## src/rtl/op_sequencer.sv

```systemverilog
// Table-driven accumulator sequencer: executes a programmable opcode table against
// R2 (accumulator) and R1 (operand) for a bounded or free-running number of steps.
module op_sequencer #(
  parameter int unsigned WIDTH  = 32,
  parameter int unsigned NSTEPS = 4,
  localparam int unsigned SW    = $clog2(NSTEPS)
) (
  input  logic             clk,
  input  logic             reset_n,
  input  logic [WIDTH-1:0] in1,
  input  logic             load,
  input  logic [7:0]       run_len,
  input  logic             prog_we,
  input  logic [3:0]       prog_addr,
  input  logic [2:0]       prog_op,
  output logic [WIDTH-1:0] out1,
  output logic [SW-1:0]    step,
  output logic             busy,
  output logic             done,
  output logic             ovf
);

  typedef enum logic [0:0] {StIdle, StRun} state_e;

  localparam logic [WIDTH-1:0] MinVal = {1'b1, {(WIDTH-1){1'b0}}};

  state_e           r_state, w_state_next;
  logic [WIDTH-1:0] r_r1, r_r2, w_r2_next, w_sum, w_diff;
  logic [SW-1:0]    r_step;
  logic [7:0]       r_rem;
  logic             r_ovf, r_done, w_ovf_step;
  logic [2:0]       r_table [NSTEPS];
  logic [2:0]       w_op;
  logic             w_exec, w_last, w_addr_ok;

  assign w_exec    = (r_state == StRun) && !load;
  // remaining==0 while running means free-run, so only an explicit 1 finishes
  assign w_last    = w_exec && (r_rem == 8'd1);
  assign w_addr_ok = (prog_addr >> SW) == 4'd0;
  assign w_op      = r_table[r_step];

  // State register
  always_ff @(posedge clk or negedge reset_n) begin
    if (!reset_n) r_state <= StIdle;
    else          r_state <= w_state_next;
  end

  // Next-state logic
  always_comb begin
    w_state_next = r_state;
    if (load)        w_state_next = StRun;
    else if (w_last) w_state_next = StIdle;
  end

  // FSM outputs
  always_comb begin
    busy = (r_state == StRun);
  end

  // ALU
  always_comb begin
    w_sum      = r_r2 + r_r1;
    w_diff     = r_r2 - r_r1;
    w_r2_next  = r_r2;
    w_ovf_step = 1'b0;
    case (w_op)
      3'b000: begin
        w_r2_next  = -r_r1;
        w_ovf_step = (r_r1 == MinVal);
      end
      3'b001: w_r2_next = r_r2 & r_r1;
      3'b010: begin
        w_r2_next  = -r_r2;
        w_ovf_step = (r_r2 == MinVal);
      end
      3'b011: begin
        w_r2_next  = w_sum;
        w_ovf_step = (r_r2[WIDTH-1] == r_r1[WIDTH-1]) && (w_sum[WIDTH-1] != r_r2[WIDTH-1]);
      end
      3'b100: begin
        w_r2_next  = w_diff;
        w_ovf_step = (r_r2[WIDTH-1] != r_r1[WIDTH-1]) && (w_diff[WIDTH-1] != r_r2[WIDTH-1]);
      end
      3'b101:  w_r2_next = r_r2 | r_r1;
      3'b110:  w_r2_next = r_r2 ^ r_r1;
      default: w_r2_next = r_r2;
    endcase
  end

  // Datapath and opcode table
  always_ff @(posedge clk or negedge reset_n) begin
    if (!reset_n) begin
      r_r1   <= '0;
      r_r2   <= '0;
      r_step <= '0;
      r_rem  <= '0;
      r_ovf  <= 1'b0;
      r_done <= 1'b0;
      for (int unsigned i = 0; i < NSTEPS; i++) r_table[i] <= 3'(i % 4);
    end else begin
      if (load) begin
        r_r1   <= in1;
        r_r2   <= '0;
        r_step <= '0;
        r_rem  <= run_len;
        r_ovf  <= 1'b0;
        r_done <= 1'b0;
      end else if (w_exec) begin
        r_r2   <= w_r2_next;
        r_ovf  <= r_ovf | w_ovf_step;
        r_step <= r_step + 1'b1;
        if (r_rem != 8'd0) r_rem <= r_rem - 8'd1;
        r_done <= w_last;
      end else begin
        r_done <= 1'b0;
      end
      // Executing op above read the pre-write entry
      if (prog_we && w_addr_ok) r_table[prog_addr[SW-1:0]] <= prog_op;
    end
  end

  assign out1 = r_r2;
  assign step = r_step;
  assign done = r_done;
  assign ovf  = r_ovf;

endmodule

```

## config.mk

```make
export PLATFORM = asap7
export DESIGN_NAME = op_sequencer
export DESIGN_NICKNAME = d
export VERILOG_FILES = /design/src/rtl/op_sequencer.sv
export SDC_FILE = /design/constraint.sdc
export NUM_CORES = 1
export LEC_CHECK = 0
export BUFFER_PORTS_ARGS = -buffer_cell BUFx2_ASAP7_75t_R
export CELL_PAD_IN_SITES_DETAIL_PLACEMENT = 0
export CELL_PAD_IN_SITES_GLOBAL_PLACEMENT = 1
export CORE_MARGIN = 1.2
export CORE_UTILIZATION = 40
export CORNER = TC
export CTS_CLUSTER_SIZE = 20
export DETAILED_ROUTE_END_ITERATION = 6
export GPL_TIMING_DRIVEN = 0
export PLACE_DENSITY = 0.72
export SLEW_MARGIN = 20
export SYNTH_ARGS = -nofsm -noshare
export SYNTH_HDL_FRONTEND = slang
export SYNTH_SLANG_ARGS = --single-unit
```

## constraint.sdc

```tcl
# times in ps, capacitances in fF
create_clock -name clk -period 571 [get_ports clk]
set_input_delay 57.1 -clock clk [delete_from_list [all_inputs] [get_ports clk]]
set_output_delay 57.1 -clock clk [all_outputs]
set_load 1 [all_outputs]
```

# Word-level counts from Yosys, hierarchy flattened
# Index checks and enable logic that the tools add are counted.
# classes
n_reduce_logical	16
bitwise	6
magnitude_cmp	3
addsub	6
n_mux	21
n_eq_ne	13
# op_table
cell	n
$pmux 32 s7	1
$eq 32x32->1 const B	2
$mux 32	2
$neg 32->32	2
$add 32x32->32	1
$and 32x32->32	1
$or 32x32->32	1
$sub 32x32->32	1
$xor 32x32->32	1
$mux 8	3
$reduce_bool 8->1	2
$bwmux 12	1
$eq 3x3->1 const B	3
$mux 3	3
$eq 8x1->1 const B	1
$sub 8x1->8 const B	1
$bmux 3 s2	1
$demux 3 s2	1
$eq 3x2->1 const B	2
$ge 3x3->1 const B	2
$logic_and 1x1->1	6
$mux 1	6
$not 2->3	2
$reduce_bool 2->1	3
12 further kinds	16
# word_totals
register_bits	89
inputBits	51
out_inout_bits	37

# Longest topological paths before layout
# Gate-level depths: netlist of the first run.
# logic_depth
depth_word	9
ltp_mapped	12

# Worst setup path after synthesis of the first run
# OpenSTA, ideal clock, no wires.
# synth_path
path_kind	reg-to-reg
startpoint	reg r_r2[1], in the netlist out1[1]
endpoint	reg r_r2[24], in the netlist out1[24]
t_required_ps	552.0
setup_ps	19.0
stages_incl_launch_ff	13
setup_slack_ps	129.6
n_path_buf	1
arrival_time_ps	422.4
cell_sequence	DFFASRHQNx1 BUFx3 INVx1 FAx1 MAJx2 MAJx2 OA211x2 OA221x2 OA21x2 OA21x2 XNOR2x2 AND3x1 AO211x2
# synth_between
elab_chain_len	4
# synth_lines
item	line	source
start: declaration	28	logic [WIDTH-1:0] r_r1, r_r2, w_r2_next, w_sum, w_diff;
start signal: assignment	109	r_r2 <= w_r2_next;
$sub 32x32->32, or another cell as far along	63	w_diff = r_r2 - r_r1;
$pmux 32 s7 *	66	case (w_op)
$mux 32 *	108	end else if (w_exec) begin
$mux 32 *	101	if (load) begin
# Every way passes the cells marked *; elsewhere a longest branch is shown, timed or not. The select of a mux whose other input is x is not followed.
# A chain may end at the register's enable or synchronous reset.

# Final worst setup path of the first run
# layout_path
startpoint	reg r_step[0], in the netlist step[0]
endpoint	reg r_r2[22], in the netlist out1[22]
# layout_between
elab_chain_len	8
# layout_lines
item	line	source
start: declaration	29	logic [SW-1:0] r_step;
start signal: assignment	111	r_step <= r_step + 1'b1;
$not 2->3 (implied by the code) *	40	assign w_op = r_table[r_step];
$bmux 3 s2 *	40	
$mux 3 (implied by the code) * (2 in a row)	40	
$eq 3x3->1, or another cell as far along	66	
$pmux 32 s7	66	
$mux 32	108	
$mux 32	101	
# Marks and branches as above.

==> run_results.csv, run 1 <==
group,metric,value,unit
logic_synthesis,syn_area_per_cell,0.124,sq um
clocking,insertion_delay,78,ps
routing,drt_pass1_iterations,4,
final_layout,fin_area,187,sq um
power_and_ir_drop,pwr-share-seq,14.2,%
floorplan,start_util,40.6,%
final_layout,fin_cells,1724,
logic_synthesis,netlist-cell-type-count,49,
logic_synthesis,synth_top_area_share,20.0,%
clocking,clock-root-buffer,"BUFx4",
logic_synthesis,synth-xor-area-share,13.2,%
place,hpwlAfterDp,4290,microns
power_and_ir_drop,clkPwrFrac,7.8,%
critical_path,crit_slowest_cell,"DFFASRHQNx1",
critical_path,critical_path_required,634,ps
routing,drt_iter0_markers,364,
clocking,htree_num_levels,3,
logic_synthesis,synthAdderAreaFrac,4.37,%
power_and_ir_drop,p_sw_share,47.1,%
timing,fin_skew,7.82,ps
routing,drc,0,
timing,whs,7.34,ps
logic_synthesis,ys_ff_latch,89,
worst_hold_path,hold_path.class,"in -> reg",
timing,worst_pin_slew,110,ps
place,portBuffers,87,
critical_path,cpMostUsedCell,"AO21x1",
floorplan,core,414,sq um
logic_synthesis,synth-async-reset-ratio,100,%
place,globalplace.congestion,0.643,
power_and_ir_drop,combPwrFrac,77.9,%
critical_path,critPathCaptureType,"flop",
timing,slew_headroom,65.5,%
clocking,cts_tree,"built",
logic_synthesis,ys.flop_type,"DFFASRHQNx1",
grt,grt_pass1_wl,7990,microns
power_and_ir_drop,power_density,8550,nW/um^2
critical_path,slowest_delay,84,ps
timing,rsz0062_at_grt,"no",
grt,overflow,0,
timing,layout_min_cycle_time,489,ps
run,cap_violations,0,
final_layout,nFillCells,2288,
final_layout,drive_gt1_share,48.3,%
routing,m3_length,2790,microns
timing,finalSetupViolCount,0,
timing,layout_setup_ws,81.6,ps
floorplan,die_area,525,sq um
routing,routed_via_density,8.69,
place,placed_cell_area,184,sq um
critical_path,worstSetupPathType,"reg -> reg",
routing,top_layer_used,"M5",
routing,routedWlPerCell,3.29,microns
final_layout,nNetsFinal,1622,
timing,min_period_over_period,85.7,%
critical_path,crit_chain,"BUFx6f > AND2x2 > AO211x2 > NAND2x1 > AND3x1 > AO21x1 > BUFx2 > BUFx2 > AO221x1 > AO21x1 > AO21x1",
clocking,post-cts-setup-buffer-count,0,
logic_synthesis,ys_seq_area_share,20.0,%
routing,antenna_left,0,
clocking,cts_buffers,9,
timing,setup_tns,0,ps
clocking,clock_sinks,89,
logic_synthesis,synth_cells,1363,
power_and_ir_drop,p_leak,146,nW
power_and_ir_drop,switchingPower,0.754,mW
power_and_ir_drop,ir_drop,2340,uV
critical_path,critPathMaxFanout,10,
floorplan,die_w,22.9,microns
timing,final_hold_viol_count,0,
logic_synthesis,synth_comb_area_leader,"compound AO/OA/AOI/OAI gates",
final_layout,syn2layout_area_growth,11.1,%
critical_path,arrival,553,ps
routing,totalWireLength,5680,microns
floorplan,rows,75,
place,placed_cells,1690,
routing,vias,15000,
clocking,cts_buffer_depth,2,
grt,grt_util_all_layers,12.5,%
clocking,ctsResizeCount,0,
power_and_ir_drop,intPower,0.846,mW
logic_synthesis,synth-simple-area-share,24.8,%
logic_synthesis,yosysTopAreaCell,"DFFASRHQNx1",
place,post-place-ws,91.7,ps
run_status,status,"finished, final reports clean",
routing,wl_m2,2220,microns
floorplan,die_h,22.9,microns
logic_synthesis,netlist_area,168,sq um
timing,max_freq,2040,MHz
final_layout,n_antenna_cell,0,
logic_synthesis,synth_compound_area_share,30.2,%
clocking,clk_pin_slew,37,ps
logic_synthesis,yosysWarnings,1,
logic_synthesis,synthTopCellsByArea,"DFFASRHQNx1, XNOR2x2, AO21x1, AND2x2, OA21x2",
grt,grt_pass1_vias,12700,
floorplan,design.portCount,88,
critical_path,startpoint_type,"flop",
grt,grt_max_degree,33,
routing,dr_wl_m4,535,microns
timing,maxSlewViolCount,0,
[cell type report]
cell class	instances	area, sq um	share of cell area [%]
Buffer	105	8.37	4.47
Clock buffer	9	0.919	0.491
Clock inverter	7	1.27	0.678
Inverter	94	4.16	2.22
Multi-Input combinational cell	1074	122	65.2
Sequential cell	89	33.7	18.0
Tap cell	150	4.37	2.34
Tie cell	89	3.89	2.08
Timing Repair Buffer	107	8.33	4.45
[final timing paths]
check	startpoint	end	slack [ps]	cells after the start
max	step[0]$_DFFE_PN0P_	out1[22]$_DFFE_PN0P_	82	11
min reg2reg	r_rem[1]$_DFFE_PN0P_	r_rem[1]$_DFFE_PN0P_	66	1
min	in1[22]	r_r1[22]$_DFFE_PN0P_	7	3
min in group asynchronous	reset_n	r_r1[17]$_DFFE_PN0P_	19	3
max reg2reg	step[0]$_DFFE_PN0P_	out1[22]$_DFFE_PN0P_	82	11
max in group asynchronous	reset_n	r_table[6]$_DFFE_PN1P_	403	5
[Yosys cell counts (9+ instances only)]
master       instances
NAND2x1             69
OA22x2              12
AND5x1               9
NOR2x1              34
OA21x2              86
OR2x2               61
OR3x1               45
AO22x1              26
AO222x2             12
XNOR2x2            113
OAI22x1             12
AO32x1              27
AND4x1              26
AND2x2             109
AO221x1             31
AND3x1              65
DFFASRHQNx1         89
OA222x2              9
OAI21x1             23
OA211x2             34
INVx1               91
XOR2x2              20
BUFx2               80
BUFx3               17
AOI21x1             13
OR4x1               18
MAJx2               53
AO21x1             117
[registers in the layout, indices dropped and copies added, names as in the netlist]
name     cells
ovf          1
out1        32
r_table     12
r_rem        8
step         2
done         1
busy         1
r_r1        32
[repair_timing]
item	in CTS	in global routing
setup endpoints to repair	0	0
hold buffers	15	3
hold endpoints to repair	52	4
[through the flow]
step | power, mW | utilization [%]
global placement | 1.45 | 44.1
CTS | 1.59 | 45.1
finish | 1.60 | 45.1
detailed placement | 1.46 | 44.3
floorplan | 1.26 | -
global route | 1.65 | 45.1
[worst max-delay path, delay by kind of cell, from the launching register on]
family          cells  cell delay (ps)
compound gates      5              150
buf+inv             3              136
flops               1               84
simple gates        3               97
[cells by family after synthesis]
| family | after synthesis |
|---|---|
| and+or+nand+nor | 453 |
| AOI/OAI and AO/OA | 428 |
| buffers and inverters | 199 |
| xor gates and xnor gates | 138 |
| DFF | 89 |
| adders and majority gates | 55 |
| other | 1 |
[layout by cell type, fill, tap and decap left out, types with 4 or more instances in the layout]
master / n
AND2x2: 109
AND3x1: 65
AND4x1: 26
AND5x1: 9
AO211x2: 6
AO21x1: 117
AO221x1: 31
AO222x2: 12
AO22x1: 26
AO32x1: 27
AOI21x1: 13
AOI221x1: 6
AOI22x1: 4
BUFx2: 184
BUFx3: 17
BUFx4: 10
BUFx6f: 4
DFFASRHQNx1: 89
INVx1: 91
MAJx2: 53
NAND2x1: 69
NAND3x1: 4
NOR2x1: 34
OA211x2: 34
OA21x2: 86
OA222x2: 9
OA22x2: 12
OA31x2: 4
OAI21x1: 23
OAI22x1: 12
OR2x2: 61
OR3x1: 45
OR4x1: 18
OR5x1: 4
TIEHIx1: 89
XNOR2x1: 5
XNOR2x2: 113
XOR2x2: 20
[power groups by stage]
stage,sequential (mW),clock (mW),combinational (mW)
4_1_cts,0.228,0.128,1.23
5_1_grt,0.230,0.134,1.28
6_report,0.228,0.125,1.25
3_3_place_gp,0.233,0,1.22
2_1_floorplan,0.228,0,1.03
3_5_place_dp,0.233,0,1.23
[routing by layer]
metal  global-route usage [%]  up-vias
M2                       29.4     8562
M6                          0        0
M7                          0        -
M4                       2.95      108
M1                          -     5237
M5                       2.33        0
M3                       25.9     1077
Power figures use the tool's default switching activity.
==> inputs of run 2 (changes only) <==
--- a/config.mk
+++ b/config.mk
@@ -14,7 +14,7 @@
 export CTS_CLUSTER_SIZE = 20
 export DETAILED_ROUTE_END_ITERATION = 6
 export GPL_TIMING_DRIVEN = 0
-export PLACE_DENSITY = 0.72
+export PLACE_DENSITY = 0.69
 export SLEW_MARGIN = 20
 export SYNTH_ARGS = -nofsm -noshare
 export SYNTH_HDL_FRONTEND = slang
==> run_results.csv, run 2 (same netlist as run 1, synthesis figures left out) <==
group,metric,value,unit
run_status,status,"finished, final reports clean",
timing,final_hold_viol_count,0,
clocking,insertion_delay,76,ps
routing,routedWlPerCell,3.32,microns
floorplan,die_h,22.9,microns
grt,grt_util_all_layers,12.7,%
clocking,htree_num_levels,3,
power_and_ir_drop,ir_drop,2080,uV
timing,slew_headroom,67.0,%
final_layout,fin_util,45.2,%
timing,rsz0062_at_grt,"no",
place,globalplace.congestion,0.652,
final_layout,nFillCells,2313,
clocking,cts_tree,"built",
floorplan,start_util,40.6,%
critical_path,critPathMaxFanout,10,
routing,drt_pass1_iterations,4,
power_and_ir_drop,power_density,8550,nW/um^2
critical_path,startpoint_type,"flop",
final_layout,nNetsFinal,1621,
critical_path,worstSetupPathType,"reg -> reg",
run,cap_violations,0,
floorplan,rows,75,
final_layout,layout_commonest_cell,"BUFx2",
timing,maxSlewViolCount,0,
clocking,ctsResizeCount,0,
final_layout,fin_cells,1723,
routing,drt_iter0_markers,406,
final_layout,regArea,33.7,sq um
place,portBuffers,87,
clocking,post-cts-setup-buffer-count,0,
routing,totalWireLength,5720,microns
clocking,cts_buffer_depth,2,
timing,layout_min_cycle_time,493,ps
timing,worst_pin_slew,106,ps
grt,grt_pass1_vias,12900,
final_layout,n_antenna_cell,0,
critical_path,critical_path_required,641,ps
grt,grt_pass1_wl,8130,microns
floorplan,die_area,525,sq um
timing,min_period_over_period,86.3,%
clocking,cts_buffers,9,
routing,drc,0,
final_layout,syn2layout_area_growth,11.2,%
worst_hold_path,hold_path.class,"in -> reg",
final_layout,final_cell_mix,"BUFx2, AO21x1, XNOR2x2, AND2x2, INVx1",
place,placed_cell_area,184,sq um
place,hpwlAfterDp,4300,microns
final_layout,drive_gt1_share,48.3,%
timing,setup_tns,0,ps
timing,max_freq,2030,MHz
critical_path,arrival,563,ps
grt,overflow,0,
timing,finalSetupViolCount,0,
critical_path,critPathCaptureType,"flop",
floorplan,die_w,22.9,microns
power_and_ir_drop,fin_total_pwr,1.60,mW
floorplan,core,414,sq um
grt,grt_max_degree,43,
final_layout,fin_area,187,sq um
place,placed_cells,1690,
routing,routed_via_density,8.73,
final_layout,multi_input_area,122,sq um
clocking,clk_pin_slew,38,ps
routing,antenna_left,0,
floorplan,design.portCount,88,
clocking,clock-root-buffer,"BUFx4",
timing,fin_skew,7.11,ps
routing,vias,15000,
clocking,clock_sinks,89,
power_and_ir_drop,p_leak,146,nW
==> run 2: changes by cell type in the layout (fill, tap and decap cells not counted), sizes merged <==
cell and delta:
BUF -1
==> run 2: path summary, 6_finish.rpt <==
| kind | start | endpoint | slack [ps] | cells past startpoint |
|---|---|---|---|---|
| worst max-delay path | step[0]$_DFFE_PN0P_ | out1[5]$_DFFE_PN0P_ | 78 | 11 |
| worst min-delay path | in1[21] | r_r1[21]$_DFFE_PN0P_ | 8 | 3 |
| worst max register to register | step[0]$_DFFE_PN0P_ | out1[5]$_DFFE_PN0P_ | 78 | 11 |
| worst min register to register | r_rem[1]$_DFFE_PN0P_ | r_rem[1]$_DFFE_PN0P_ | 67 | 1 |
| max in group asynchronous | reset_n | r_table[4]$_DFFE_PN1P_ | 500 | 3 |
| min in group asynchronous | reset_n | out1[6]$_DFFE_PN0P_ | 14 | 3 |
==> run 2: report_power, final <==
part | switching (mW) | internal [mW] | leakage [nW] | total, mW
Sequential | 0.0322 | 0.196 | 15.0 | 0.228
Clock | 0.0854 | 0.0384 | 2.19 | 0.124
Combinational | 0.636 | 0.613 | 129 | 1.25
==> run 2: layout make-up <==
class / count / area share [%]
Multi-Input combinational cell: 1074 / 65.2
Inverter: 94 / 2.22
Tap cell: 150 / 2.34
Clock buffer: 9 / 0.491
Clock inverter: 7 / 0.686
Timing Repair Buffer: 106 / 4.47
Sequential cell: 89 / 18.0
Tie cell: 89 / 2.08
Buffer: 105 / 4.47
==> run 2: critical path, stage by stage, from the launching register on <==
cell,delay [ps]
DFFASRHQNx1,84
BUFx6f,34
AND2x2,22
AO211x2,33
NAND2x1,31
AND3x1,45
OR2x2,27
BUFx3,29
NOR2x1,50
BUFx3,48
BUFx3,40
AO22x1,38
==> run 2: per-stage QoR <==
| stage | worst slack [ps] | hold slack [ps] |
|---|---|---|
| 2_1_floorplan | 130 | 30.4 |
| 3_3_place_gp | 92.3 | 66.4 |
| 3_5_place_dp | 92.8 | 67.3 |
| 4_1_cts | 87.7 | 3.38 |
| 5_1_grt | 72.6 | 0.729 |
| 6_report | 78.4 | 7.97 |
==> run 2: what timing repair did <==
action	4_1_cts	5_1_grt
hold endpoints to repair	38	0
hold buffers	17	0
setup endpoints to repair	0	0
==> run 2: layer usage <==
| metal | GRT usage, % | wire (microns) |
|---|---|---|
| M7 | 0.383 | 19 |
| M6 | 0.0937 | 4 |
| M5 | 2.53 | 125 |
| M4 | 2.78 | 553 |
| M3 | 25.5 | 2780 |
| M2 | 30.6 | 2240 |
==> inputs of run 3 (changes only) <==
--- a/config.mk
+++ b/config.mk
@@ -11,10 +11,11 @@
 export CORE_MARGIN = 1.2
 export CORE_UTILIZATION = 40
 export CORNER = TC
+export CTS_CLUSTER_DIAMETER = 15
 export CTS_CLUSTER_SIZE = 20
 export DETAILED_ROUTE_END_ITERATION = 6
 export GPL_TIMING_DRIVEN = 0
-export PLACE_DENSITY = 0.69
+export PLACE_DENSITY_LB_ADDON = 0.1
 export SLEW_MARGIN = 20
 export SYNTH_ARGS = -nofsm -noshare
 export SYNTH_HDL_FRONTEND = slang
==> run_results.csv, run 3 (same netlist as run 1, synthesis figures left out) <==
group,metric,value,unit
timing,final_hold_viol_count,0,
timing,slew_headroom,66.5,%
final_layout,n_antenna_cell,0,
run,cap_violations,0,
final_layout,nNetsFinal,1622,
place,hpwlAfterDp,4370,microns
critical_path,worstSetupPathType,"reg -> reg",
critical_path,r2r_cells,12,
critical_path,critPathMaxFanout,9,
timing,worst_pin_slew,107,ps
routing,drt_iter0_markers,345,
timing,maxSlewViolCount,0,
routing,drc,0,
timing,layout_min_cycle_time,493,ps
routing,totalWireLength,5820,microns
place,placed_cells,1690,
power_and_ir_drop,power_density,8560,nW/um^2
floorplan,rows,75,
clocking,cts_tree,"built",
final_layout,nFillCells,2335,
final_layout,drive_gt1_share,48.3,%
critical_path,critPathCaptureType,"flop",
routing,routed_via_density,8.59,
floorplan,die_h,22.9,microns
run_status,status,"finished, final reports clean",
floorplan,die_w,22.9,microns
clocking,htree_num_levels,3,
timing,fin_skew,7.46,ps
grt,grt_pass1_vias,12700,
timing,rsz0062_at_grt,"no",
routing,antenna_left,0,
place,globalplace.congestion,0.628,
floorplan,start_util,40.6,%
timing,setup_tns,0,ps
floorplan,die_area,525,sq um
grt,grt_max_degree,40,
grt,overflow,0,
clocking,cts_buffers,9,
clocking,post-cts-setup-buffer-count,0,
power_and_ir_drop,ir_drop,1940,uV
routing,routedWlPerCell,3.38,microns
final_layout,fin_cells,1724,
clocking,clock-root-buffer,"BUFx4",
critical_path,critical_path_required,629,ps
clocking,insertion_delay,76,ps
timing,finalSetupViolCount,0,
clocking,clk_pin_slew,34,ps
floorplan,design.portCount,88,
routing,vias,14800,
routing,drt_pass1_iterations,4,
clocking,clock_sinks,89,
final_layout,layout_commonest_cell,"BUFx2",
power_and_ir_drop,p_leak,146,nW
floorplan,core,414,sq um
critical_path,arrival,551,ps
clocking,cts_buffer_depth,2,
critical_path,startpoint_type,"flop",
critical_path,regToRegSetupSlack,78,ps
grt,grt_pass1_wl,8230,microns
worst_hold_path,hold_path.class,"in -> async",
timing,max_freq,2030,MHz
final_layout,final_cell_mix,"BUFx2, AO21x1, XNOR2x2, AND2x2, INVx1",
grt,grt_util_all_layers,13.0,%
final_layout,syn2layout_area_growth,11.2,%
place,portBuffers,87,
critical_path,r2r-start,"out1[1]$_DFFE_PN0P_",
power_and_ir_drop,fin_total_pwr,1.60,mW
timing,min_period_over_period,86.3,%
critical_path,r2r-end,"out1[24]$_DFFE_PN0P_",
[run 3: through the flow]
stage                     util (%)  cell area [sq um]  setup WS [ps]  hold WS (ps)
after global placement        44.1                183           91.7          67.4
after detailed placement      44.3                184           89.2          67.7
final                         45.2                187           78.0          6.22
after global routing          45.2                187           64.2          1.11
after CTS                     45.2                187           82.0          2.24
after floorplan                  -                172            130          30.4
[run 3: worst max path at each step]
stage	startpoint	end	slack, ps
final	out1[1]$_DFFE_PN0P_	out1[24]$_DFFE_PN0P_	78
after CTS	out1[1]$_DFFE_PN0P_	out1[24]$_DFFE_PN0P_	82
after detailed placement	out1[1]$_DFFE_PN0P_	out1[24]$_DFFE_PN0P_	89
after global routing	step[0]$_DFFE_PN0P_	out1[5]$_DFFE_PN0P_	64
after global placement	out1[1]$_DFFE_PN0P_	out1[24]$_DFFE_PN0P_	92
after floorplan	out1[1]$_DFFE_PN0P_	out1[24]$_DFFE_PN0P_	130
[run 3: what timing repair did]
| item | in CTS | in global routing |
|---|---|---|
| endpoints found under the hold margin | 42 | 0 |
| resized for setup | 0 | 0 |
| endpoints found under the setup margin | 0 | 0 |
| hold buffers | 18 | 0 |
[run 3: routing by layer]
layer	up-vias	GRT usage [%]	routed length, microns
M1	5237	-	-
M2	8485	30.6	2300
M3	973	26.0	2820
M4	104	3.94	584
M5	4	2.44	114
M6	0	0	1
M7	-	0	0
[run 3: critical path, stage by stage (launching register included)]
cell and delay, ps:
DFFASRHQNx1 75, BUFx3 34, INVx1 31, FAx1 34, MAJx2 38, MAJx2 33, OA211x2 44, OA221x2 43
OA21x2 33, OA21x2 27, XNOR2x2 28, AND3x1 25, AO211x2 27
[run 3: cell type report]
class	count	area, sq um	area share [%]
clock buffer	10	1.09	0.584
inverter	94	4.16	2.22
tap	150	4.37	2.34
timing repair buffer	107	8.44	4.51
tie	89	3.89	2.08
multi-input combinational	1074	122	65.2
sequential	89	33.7	18.0
buffer	105	8.37	4.47
clock inverter	6	1.12	0.600
[run 3: report_power, final]
group,total (mW),internal (mW),switching (mW),leakage [nW]
Sequential,0.228,0.196,0.0324,15.0
Clock,0.126,0.0423,0.0833,2.22
Combinational,1.25,0.613,0.636,129
Total,1.60,0.851,0.752,146
